## src/rtl/load_port_sched.sv

```systemverilog
// load_port_sched: round-robin scheduler for the single data-memory load port.
// It arbitrates NREQ load requesters, issues at most one load per cycle, and
// tracks in-flight loads in an in-order tag FIFO. Writebacks carry the
// destination register of each load, and a per-register pending-load
// scoreboard drives busy[].
// Optional feature: define LOAD_PORT_SCHED_STATS_EN to add the stat_grants and
// stat_stall counters.
module load_port_sched #(
    parameter  int NREQ    = 4,
    parameter  int MAX_OUT = 8,
    parameter  int PCNT_W  = 3,
    localparam int SRC_W   = $clog2(NREQ),
    localparam int OUT_W   = $clog2(MAX_OUT) + 1
) (
    input  logic                 clk,
    input  logic                 rst_n,
    input  logic [NREQ-1:0]      req_valid,
    input  logic [NREQ*16-1:0]   req_addr,
    input  logic [NREQ*4-1:0]    req_rt,
    output logic [NREQ-1:0]      req_ready,
    output logic                 mem_en,
    output logic [15:0]          mem_addr,
    input  logic                 mem_ready,
    input  logic [15:0]          mem_data,
    output logic                 wb_valid,
    output logic [3:0]           wb_rt,
    output logic [15:0]          wb_data,
    output logic [SRC_W-1:0]     wb_src,
    output logic [15:0]          busy,
    output logic [OUT_W-1:0]     outstanding,
`ifdef LOAD_PORT_SCHED_STATS_EN
    output logic [31:0]          stat_grants,
    output logic [31:0]          stat_stall,
`endif
    output logic                 orphan_err
);

    localparam int PTR_W = $clog2(MAX_OUT);
    localparam logic [PCNT_W-1:0] PCNT_MAX = '1;

    logic [15:0]       addr_arr [NREQ];
    logic [3:0]        rt_arr   [NREQ];
    logic [PCNT_W-1:0] pend_cnt [16];
    logic [NREQ-1:0]   elig;
    logic [SRC_W-1:0]  rr_ptr;
    logic [SRC_W-1:0]  grant_idx;
    logic [SRC_W-1:0]  scan_idx;
    logic              grant;
    logic              pop;
    logic [3:0]        grant_rt;
    logic [15:0]       grant_addr;
    logic [3:0]        head_rt;
    logic [15:0]       pend_inc;
    logic [15:0]       pend_dec;

    logic [3:0]        fifo_rt  [MAX_OUT];
    logic [SRC_W-1:0]  fifo_src [MAX_OUT];
    logic [PTR_W-1:0]  wr_ptr;
    logic [PTR_W-1:0]  rd_ptr;

    // Unpack request buses; a requester is eligible unless its rt counter is saturated
    always_comb begin
        for (int unsigned i = 0; i < NREQ; i++) begin
            addr_arr[i] = req_addr[16*i +: 16];
            rt_arr[i]   = req_rt[4*i +: 4];
            elig[i]     = req_valid[i] && (pend_cnt[rt_arr[i]] != PCNT_MAX);
        end
    end

    // Round-robin search from rr_ptr; no grant while the tag FIFO is full
    always_comb begin
        grant     = 1'b0;
        grant_idx = '0;
        scan_idx  = '0;
        req_ready = '0;
        for (int unsigned k = 0; k < NREQ; k++) begin
            scan_idx = SRC_W'((32'(rr_ptr) + k) % NREQ);
            if (!grant && elig[scan_idx]) begin
                grant     = 1'b1;
                grant_idx = scan_idx;
            end
        end
        if (outstanding == OUT_W'(MAX_OUT)) begin
            grant = 1'b0;
        end
        if (grant) begin
            req_ready[grant_idx] = 1'b1;
        end
    end

    assign grant_addr = addr_arr[grant_idx];
    assign grant_rt   = rt_arr[grant_idx];
    assign head_rt    = fifo_rt[rd_ptr];
    assign pop        = mem_ready && (outstanding != '0);

    // Per-register increment/decrement requests and the busy view of the scoreboard
    always_comb begin
        for (int unsigned r = 0; r < 16; r++) begin
            pend_inc[r] = grant && (grant_rt == 4'(r));
            pend_dec[r] = pop && (head_rt == 4'(r));
            busy[r]     = (pend_cnt[r] != '0);
        end
    end

    // Tag FIFO storage; contents are only meaningful between rd_ptr and wr_ptr
    always_ff @(posedge clk) begin
        if (grant) begin
            fifo_rt[wr_ptr]  <= grant_rt;
            fifo_src[wr_ptr] <= grant_idx;
        end
    end

    // Pending-load counters; a simultaneous issue and return on one register cancel out
    always_ff @(posedge clk or negedge rst_n) begin
        if (!rst_n) begin
            for (int unsigned r = 0; r < 16; r++) begin
                pend_cnt[r] <= '0;
            end
        end else begin
            for (int unsigned r = 0; r < 16; r++) begin
                if (pend_inc[r] && !pend_dec[r]) begin
                    pend_cnt[r] <= pend_cnt[r] + PCNT_W'(1);
                end else if (pend_dec[r] && !pend_inc[r]) begin
                    pend_cnt[r] <= pend_cnt[r] - PCNT_W'(1);
                end
            end
        end
    end

    // Issue, return, pointer and occupancy bookkeeping
    always_ff @(posedge clk or negedge rst_n) begin
        if (!rst_n) begin
            rr_ptr      <= '0;
            wr_ptr      <= '0;
            rd_ptr      <= '0;
            outstanding <= '0;
            mem_en      <= 1'b0;
            mem_addr    <= '0;
            wb_valid    <= 1'b0;
            wb_rt       <= '0;
            wb_data     <= '0;
            wb_src      <= '0;
            orphan_err  <= 1'b0;
        end else begin
            mem_en   <= grant;
            wb_valid <= pop;
            if (grant) begin
                mem_addr <= grant_addr;
                wr_ptr   <= wr_ptr + PTR_W'(1);
                rr_ptr   <= (grant_idx == SRC_W'(NREQ - 1)) ? '0 : grant_idx + SRC_W'(1);
            end
            if (pop) begin
                rd_ptr  <= rd_ptr + PTR_W'(1);
                wb_rt   <= head_rt;
                wb_src  <= fifo_src[rd_ptr];
                wb_data <= mem_data;
            end
            if (mem_ready && (outstanding == '0)) begin
                orphan_err <= 1'b1;
            end
            case ({grant, pop})
                2'b10:   outstanding <= outstanding + OUT_W'(1);
                2'b01:   outstanding <= outstanding - OUT_W'(1);
                default: outstanding <= outstanding;
            endcase
        end
    end

`ifdef LOAD_PORT_SCHED_STATS_EN
    // Grant and stall-cycle counters, free-running modulo 2^32
    always_ff @(posedge clk or negedge rst_n) begin
        if (!rst_n) begin
            stat_grants <= '0;
            stat_stall  <= '0;
        end else begin
            if (grant) begin
                stat_grants <= stat_grants + 32'd1;
            end
            if ((|req_valid) && !grant) begin
                stat_stall <= stat_stall + 32'd1;
            end
        end
    end
`endif

endmodule

```

## config.mk

```make
export PLATFORM = asap7
export DESIGN_NAME = load_port_sched
export DESIGN_NICKNAME = d
export VERILOG_FILES = /design/src/rtl/load_port_sched.sv
export SDC_FILE = /design/constraint.sdc
export NUM_CORES = 1
export LEC_CHECK = 0
export ABC_AREA = 1
export BUFFER_PORTS_ARGS = -buffer_cell BUFx2_ASAP7_75t_R
export CAP_MARGIN = 20
export CORE_MARGIN = 0.75
export CORE_UTILIZATION = 54
export CORNER = BC
export DETAILED_ROUTE_END_ITERATION = 10
export GPL_ROUTABILITY_DRIVEN = 0
export PLACE_DENSITY_LB_ADDON = 0.08
export REMOVE_ABC_BUFFERS = 1
export SLEW_MARGIN = 40
export SYNTH_ARGS = -nofsm -noshare
export SYNTH_HDL_FRONTEND = slang
export SYNTH_SLANG_ARGS = --single-unit
```

## constraint.sdc

```tcl
# times in ps, capacitances in fF
create_clock -name clk -period 629 [get_ports clk]
set_input_delay 188.7 -clock clk [delete_from_list [all_inputs] [get_ports clk]]
set_output_delay 188.7 -clock clk [all_outputs]
set_load 5 [all_outputs]
```

==> results.yml, run 1 <==
critical_path:
  reg2reg_to: "pend_cnt[27]"
  crit_fanout: 7
  start_kind: "input port"
  r2r-start: "rr_ptr[0]"
  reg2regPathDepth: 18
  r2r_slack_ps: 111
  worstPathRequired_ps: 440
  crit_type: "input port to primary output"
  arrival_ps: 438
  endpoint_kind: "primary output"
layout:
  area_growth_pct: 20.6
  diodes: 0
  final_cell_mix: "INVx1 (200), NAND2x1 (200), BUFx2 (158)"
  drive_above_1_share_pct: 31.0
  design_area_um2: 209
  final_net_count: 1890
routing:
  ant_nets: 0
  route.detailed.drc: 0
  via_per_inst: 6.80
  routed_wl_mm: 3.82
  wirelength_m2_mm: 1.49
  dr.pass1.iters: 4
  drtIter0Drc: 209
  route.m3.wl_mm: 1.91
  wl_m4_um: 304
  avgRoutedWirePerCell_um: 1.98
  num_vias: 13100
grt:
  grtUsageTotal_pct: 12.5
  grt_pass1_wl_mm: 6.08
  first_global_vias: 12300
  overflow: 0
  grt_max_degree: 52
sta:
  period_minus_slack_ps: 627
  fin_worst_skew_ps: 7.30
  max_freq_ghz: 1.60
  slew-limit-headroom_pct: 46.1
  rsz0062_at_grt: "yes"
  hold_viol: 0
  layout_worst_path_cycle_share_pct: 99.6
  slew_viol_final: 0
  finalSetupViolCount: 0
  worstMarginPinSlew_ps: 173
synth:
  synth_cell_type_count: 41
  synthesis.area_um2: 173
  seq_area_frac_synth_pct: 30.2
  synth_cells: 1411
  synth_seq_cells: 149
  syn_area_per_cell_um2: 0.123
  ys_warn_count: 1
die:
  die_width_um: 19.4
  rows: 66
  dieArea_um2: 376
  io_pins: 168
  initial_utilization_pct: 54.3
  core_area_um2: 319
  die_h_um: 19.4
clock_network:
  clkSlewWorstSetupHoldPaths_ps: 15
  cts.path.max_buffers: 2
  cts_num_sinks: 149
  numCtsBuffers: 17
  cts_hold_buffers: 0
  htree_levels: 4
  clk_latency_ps: 66
  cts_tree: "built"
  clockRootBuffer: "BUFx4"
pwr:
  switching_power_mw: 2.03
  total_power_mw: 4.14
  share_comb_of_total_power_pct: 71.4
  ir_drop_mv: 6.99
  power_frac_clock_pct: 8.5
  leakagePower_nw: 120
  intPower_mw: 2.11
  swShare_pct: 49.0
  p_seq_share_pct: 20.1
  power.density_mw_per_mm2: 19800
hold_path:
  min_path_cells: 1
  hold_class: "flip-flop to flip-flop"
  min_to: "fifo_rt[7][0]"
  min_from: "fifo_rt[7][0]"
outcome:
  status: "completed"
place:
  dp_hpwl_mm: 3.00
  io_buffers: 167
  placed_area_um2: 199
flow_run:
  maxCapViolations: 0
-- cells by family (layout without fill, tap and decap cells) --
kind of cell	Yosys count	after routing	synth area share (%)
fa+ha+maj	6	6	0.708
xor+xnor	48	48	4.53
flops	149	149	30.2
other cells	1	101	0.0253
buf+inv	289	572	10.0
compound gates	404	404	25.9
simple gates	514	514	28.6
-- sequential cells by signal, summed over array words and instances, names as in the netlist, 2 cells and up --
signal,count
wb_rt,4
fifo_src,16
wb_data,16
wr_ptr,3
pend_cnt,48
wb_src,2
outstanding,4
mem_addr,16
fifo_rt,32
rr_ptr,2
rd_ptr,3
-- worst max-delay path, cell delays in order --
cell and delay, ps:
BUFx3 13, BUFx6f 14, BUFx4f 17, AO21x1 17
NOR2x1 11, INVx1 9, AOI21x1 8, NAND2x1 16
AOI21x1 11, NOR2x1 15, NOR2x1 18, NOR2x1 16
NOR2x1 11, AOI21x1 16, BUFx3 17, AND3x1 18
BUFx3 17
-- per-stage QoR --
step / hold slack, ps / instances / worst slack [ps] / utilization [%] / setup TNS (ps)
2_1_floorplan: 34.9 / 1439 / -50.6 / - / -303
3_5_place_dp: 36.2 / 1877 / -17.2 / 62.6 / -112
6_report: 37.4 / 1926 / 2.35 / 65.5 / 0
3_3_place_gp: 36.4 / 1877 / -14.7 / 62.6 / -67.7
4_1_cts: 37.2 / 1917 / -0.470 / 64.8 / -0.470
5_1_grt: 37.9 / 1926 / -7.03 / 65.5 / -20.3
-- layout make-up --
class                           count  area (um^2)
Multi-Input combinational cell    972          104
Tie cell                          101         4.42
Inverter                          217         9.99
Timing Repair Buffer              323         29.0
Fill cell                        1873          110
Clock inverter                      8        0.991
Sequential cell                   149         52.3
Tap cell                          132         3.85
Clock buffer                       24         4.40
-- synthesized netlist by cell type, drive strengths merged --
library cell	number	share of area, %
INV	217	5.8
NOR2	176	9.3
AOI22	7	0.59
NAND3	33	3.1
BUF	72	4.2
AND4	2	0.12
OA211	2	0.13
NAND2	215	11
AOI21	108	7.3
DFFASRHQN	101	22
AO221	15	1.3
OA22	9	0.76
FA	6	0.71
TIEHI	1	0.025
OAI22	2	0.17
AND3	21	1.1
OR3	3	0.15
OAI21	101	6.8
DFFHQN	48	8.1
AO21	96	4.9
OA21	48	2.8
NOR3	4	0.45
OR4	7	0.41
XNOR2	4	0.37
XOR2	44	4.2
AND2	53	2.7
AO22	16	1.2
-- power by group through the flow --
| stage | combinational [mW] | clock, mW | sequential (mW) |
|---|---|---|---|
| 3_5_place_dp | 2.90 | 0 | 0.838 |
| 2_1_floorplan | 2.31 | 0 | 0.813 |
| 5_1_grt | 3.07 | 0.369 | 0.845 |
| 6_report | 2.95 | 0.353 | 0.831 |
| 4_1_cts | 2.93 | 0.357 | 0.830 |
| 3_3_place_gp | 2.88 | 0 | 0.837 |
-- metal layers --
metal / part of all wire (%) / GRT usage [%] / vias up
M1: - / - / 5114
M2: 39 / 29.4 / 7195
M3: 50 / 26.0 / 650
M4: 8.0 / 2.26 / 137
M5: 3.0 / 2.86 / 0
M6: 0 / 0 / 0
M7: 0 / 0 / -
-- how the worst max path moves through the flow --
stage | cells past startpoint | start | slack [ps] | end
finish | 17 | req_rt[13] | 2 | req_ready[1]
global route | 18 | req_rt[4] | -7 | req_ready[1]
CTS | 18 | req_rt[8] | -0.5 | req_ready[1]
detailed placement | 18 | req_rt[4] | -17 | req_ready[1]
global placement | 18 | req_rt[4] | -15 | req_ready[1]
floorplan | 15 | req_rt[13] | -51 | req_ready[3]
-- repair_timing --
item,in CTS,in global routing
setup endpoints to repair,4,4
gates resized for setup,27,24
setup buffers,8,7
pin swaps,28,30
(Power assumes the default switching activity.)
==> inputs of run 2 (changes only) <==
Settings changed: CORE_UTILIZATION 54 to 64.
Clock period 629 ps to 800 ps, I/O delays scaled along.
==> run 2 against run 1 <==
Highest routed layer unchanged. Critical path type unchanged. Die area is 14% lower. Worst setup slack better by 14 ps. Non-clock buffer count is 138 lower. Sequential cell count stayed put. Largest cell class unchanged. Register-to-register slack better by 140 ps.
==> results.yml, run 2 (synthesized netlist as in run 1, its figures left out) <==
outcome:
  status: "completed"
critical_path:
  cpPeakStageDelay_ps: 34
  crit_type: "input port to primary output"
  r2r-start: "rr_ptr[0]"
  arrival_ps: 544
  worstPathCellList: "BUFx2, INVx2, AOI21x1, NAND2x1, NAND2x1, NOR2x1, OAI21x1, NAND2x1, OAI21x1, AOI21x1, NOR2x1, NOR2x1, AOI21x1, AND2x4, NOR2x1, AND2x2, BUFx2"
  endpoint_kind: "primary output"
  start_kind: "input port"
  critical_path_buf_inv_count: 3
  crit_cells: 17
  cp_common_cell: "NOR2x1"
  crit_fanout: 16
  worstPathRequired_ps: 560
  r2r_slack_ps: 249
  reg2regPathDepth: 20
  critPathTopFamily: "simple AND/OR/NAND/NOR gates"
  slowest_stage: "INVx2"
  reg2reg_to: "pend_cnt[26]"
layout:
  drive_above_1_share_pct: 24.8
  largest_reg_flops: 48
  final_cell_mix: "INVx1 (201), NAND2x1 (200), BUFx2 (168)"
  area_growth_pct: 11.9
  final_net_count: 1752
  diodes: 0
  largestRegisters: "pend_cnt: 48 flops, fifo_rt: 32 flops"
  fill_cells: 1424
  regMostFlops: "pend_cnt"
  fin_cells: 1776
  design_area_um2: 194
  layout_commonest_cell: "INVx1"
hold_path:
  min_from: "fifo_rt[3][0]"
  min_to: "fifo_rt[3][0]"
  hold_class: "flip-flop to flip-flop"
  min_path_cells: 1
grt:
  grt_pass1_wl_mm: 5.75
  first_global_vias: 11700
  grt_max_degree: 78
  overflow: 0
  grtUsageTotal_pct: 13.7
die:
  core_area_um2: 266
  rows: 60
  die_width_um: 17.9
  initial_utilization_pct: 65.1
  dieArea_um2: 322
  io_pins: 168
  die_h_um: 17.9
sta:
  worstMarginPinSlew_ps: 129
  slew-limit-headroom_pct: 59.8
  fin_worst_skew_ps: 9.19
  fin_setup_tns_ps: 0
  hold_viol: 0
  layout_worst_path_cycle_share_pct: 97.9
  max_freq_ghz: 1.28
  period_minus_slack_ps: 784
  setup_slack_ps: 16.4
  rsz0062_at_grt: "no"
  slew_viol_final: 0
  finalSetupViolCount: 0
clock_network:
  cts.path.max_buffers: 2
  numCtsBuffers: 17
  clkSlewWorstSetupHoldPaths_ps: 13
  htree_levels: 4
  cts_hold_buffers: 0
  cts_resized: 0
  cts_num_sinks: 149
  cts_tree: "built"
  postCtsSetupRepairBufs: 0
  clockRootBuffer: "BUFx4"
  clk_latency_ps: 67
routing:
  avgRoutedWirePerCell_um: 2.05
  dr.pass1.iters: 4
  route.detailed.drc: 0
  ant_nets: 0
  via_per_inst: 7.10
  num_vias: 12600
  routed_wl_mm: 3.64
  drtIter0Drc: 270
place:
  dp.cells: 1743
  dp_hpwl_mm: 2.82
  placed_area_um2: 187
  io_buffers: 167
  post-place-ws_ps: 23.6
flow_run:
  maxCapViolations: 0
pwr:
  leakagePower_nw: 105
  ir_drop_mv: 10.1
  power.density_mw_per_mm2: 15800
[run 2: cell count changes in the layout (fill, tap and decap cells not counted), sizes merged]
cell	previous run	this run
CKINVDC	1	5
INV	224	225
BUF	347	204
[run 2: worst max path at each step]
stage | startpoint | endpoint | slack (ps)
after CTS | req_rt[13] | req_ready[3] | 23
after global placement | req_rt[13] | req_ready[3] | 26
after detailed placement | req_rt[13] | req_ready[3] | 24
final | req_rt[13] | req_ready[3] | 16
after global routing | req_rt[13] | req_ready[3] | 3
after floorplan | req_rt[13] | req_ready[3] | 18
[run 2: per-stage QoR]
step,power [mW],hold WS [ps],util (%)
detailed placement,2.78,36.0,70.4
global route,3.15,38.5,72.8
global placement,2.76,36.2,70.4
floorplan,2.46,34.9,-
finish,3.05,37.1,72.8
CTS,3.05,36.8,72.7
[run 2: per-layer routing]
| layer | wire, um | global-route usage [%] | up-vias |
|---|---|---|---|
| M1 | - | - | 4840 |
| M2 | 1360 | 34.0 | 6867 |
| M3 | 1760 | 27.6 | 777 |
| M4 | 393 | 2.77 | 128 |
| M5 | 121 | 2.82 | 0 |
| M6 | 0 | 0 | 0 |
| M7 | 0 | 0 | - |
[run 2: report_power, final]
group          internal, mW  switching, mW
combinational         0.840           1.29
sequential            0.507          0.144
clock                 0.138          0.129
[run 2: area by class of cell]
| class | count | area [um^2] | share of cell area [%] |
|---|---|---|---|
| clock buffer | 19 | 3.62 | 1.87 |
| clock inverter | 13 | 2.36 | 1.22 |
| inverter | 217 | 9.96 | 5.14 |
| multi-input combinational | 972 | 103 | 53.4 |
| sequential | 149 | 52.3 | 27.0 |
| tap | 120 | 3.50 | 1.81 |
| tie | 101 | 4.42 | 2.28 |
| timing repair buffer | 185 | 14.0 | 7.25 |
==> inputs of run 3 (changes only) <==
Settings changed: CELL_PAD_IN_SITES_DETAIL_PLACEMENT from default to 0, CELL_PAD_IN_SITES_GLOBAL_PLACEMENT from default to 2, CORE_UTILIZATION 64 to 41.
==> run 3 against run 2 <==
Count of clock-buffer cells in the layout is 7 higher. Clock skew is 2.7 ps lower. Register-to-register slack worse by 8 ps. Worst setup slack better by 2.5 ps. Clock power is 22% higher. Sequential share of layout area is 0.23 points lower. First-iteration DRC count is 27% lower. Hold slack better by 1.4 ps.
==> results.yml, run 3 (synthesized netlist as in run 1, its figures left out) <==
outcome:
  status: "completed"
place:
  dp.cells: 1776
  dp_hpwl_mm: 3.19
  io_buffers: 167
  post-place-ws_ps: 21.7
  placed_area_um2: 189
routing:
  routed_wl_mm: 4.12
  via_per_inst: 6.91
  route.detailed.drc: 0
  dr.pass1.iters: 3
  drtIter0Drc: 198
  num_vias: 12500
  avgRoutedWirePerCell_um: 2.28
  ant_nets: 0
grt:
  first_global_vias: 11600
  grt_util_m2_pct: 25.0
  busiest_layer: "M2"
  grtUsageTotal_pct: 10.4
  grt_util_m3_pct: 20.2
  grt_pass1_wl_mm: 6.24
  overflow: 0
  use_m4_pct: 1.93
  grt_max_degree: 102
clock_network:
  postCtsSetupRepairBufs: 0
  cts_hold_buffers: 0
  numCtsBuffers: 17
  clkSlewWorstSetupHoldPaths_ps: 14
  cts_num_sinks: 149
  clockRootBuffer: "BUFx4"
  cts_resized: 0
  htree_levels: 4
  clk_latency_ps: 66
  cts.path.max_buffers: 2
  cts_tree: "built"
sta:
  layout_worst_path_cycle_share_pct: 97.6
  fin_worst_skew_ps: 6.46
  setup_slack_ps: 19.0
  fin_setup_tns_ps: 0
  rsz0062_at_grt: "no"
  period_minus_slack_ps: 781
  slew-limit-headroom_pct: 63.9
  slew_viol_final: 0
  max_freq_ghz: 1.28
  finalSetupViolCount: 0
  worstMarginPinSlew_ps: 115
  hold_viol: 0
pwr:
  leakagePower_nw: 107
  ir_drop_mv: 5.73
  power.density_mw_per_mm2: 16000
  total_power_mw: 3.13
layout:
  final_cell_mix: "INVx1 (201), NAND2x1 (200), BUFx2 (169)"
  drive_above_1_share_pct: 25.0
  largestRegisters: "pend_cnt: 48 flops, fifo_rt: 32 flops"
  largest_reg_flops: 48
  fill_cells: 2320
  area_growth_pct: 12.8
  diodes: 0
  design_area_um2: 195
  final_net_count: 1755
  layout_commonest_cell: "INVx1"
  regMostFlops: "pend_cnt"
  fin_cells: 1809
critical_path:
  crit_type: "input port to primary output"
  critPathTopFamily: "simple AND/OR/NAND/NOR gates"
  worstPathRequired_ps: 560
  cpPeakStageDelay_ps: 29
  cp_common_cell: "NOR2x1"
  critical_path_buf_inv_count: 4
  arrival_ps: 541
  worstPathCellList: "BUFx2, INVx3, NAND2x1, NAND2x1, INVx1, OAI21x1, NOR2x1, OAI21x1, NAND2x1, OAI21x1, AOI21x1, NOR2x1, NOR2x1, NOR2x1, AOI21x1, NOR2x1, AND2x2, BUFx2"
  start_kind: "input port"
  slowest_stage: "BUFx2"
  endpoint_kind: "primary output"
  crit_fanout: 12
die:
  rows: 75
  core_area_um2: 416
  dieArea_um2: 486
  die_width_um: 22.0
  die_h_um: 22.0
  initial_utilization_pct: 41.7
  io_pins: 168
flow_run:
  maxCapViolations: 0
hold_path:
  hold_class: "flip-flop to flip-flop"
## run 3: cell types whose count changed in the layout (fill, tap and decap cells not counted), moves of 2 or more
cell,previous run,this run
INVx6,0,2
CKINVDCx6p67,2,0
BUFx24,0,3
INVx4,3,1
BUFx12,0,3
INVx5,4,1
BUFx3,16,18
## run 3: area by class of cell
cell class                 instances  area (um^2)  share of cell area [%]
inverter                         217         9.96                    5.10
clock buffer                      26         5.64                    2.89
timing repair buffer             188         14.4                    7.36
tap                              150         4.37                    2.24
tie                              101         4.42                    2.26
sequential                       149         52.3                    26.8
multi-input combinational        972          103                    53.0
clock inverter                     6        0.773                   0.396
## run 3: path summary, 6_finish.rpt
kind | to | cells past startpoint | startpoint | slack (ps)
min in group asynchronous | pend_cnt[43] | 2 | rst_n | 190
max | req_ready[0] | 18 | req_rt[0] | 19
max in group asynchronous | mem_addr[11] | 3 | rst_n | 527
min reg2reg | fifo_rt[3][0] | 1 | fifo_rt[3][0] | 38
max reg2reg | pend_cnt[26] | 26 | pend_cnt[13] | 242
min | fifo_rt[3][0] | 1 | fifo_rt[3][0] | 38
## run 3: routing by layer
layer	share of wire, %	up-vias	wire, um
M1	-	4847	-
M2	43	6912	1750
M3	47	566	1920
M4	5.7	167	236
M5	4.9	0	201
M6	0	0	0
M7	0	-	0
## run 3: where the power goes
group | leakage, nW | internal, mW | total (mW) | switching, mW
logic | 81.8 | 0.845 | 2.15 | 1.30
registers | 19.1 | 0.508 | 0.653 | 0.145
clock network | 5.88 | 0.205 | 0.326 | 0.121
total | 107 | 1.56 | 3.13 | 1.57
## run 3: stage by stage
stage                     hold slack [ps]  util [%]
final                                38.4      47.0
after detailed placement             37.2      45.4
after floorplan                      34.9         -
after global placement               37.7      45.4
after CTS                            38.1      46.9
after global routing                 38.7      47.0
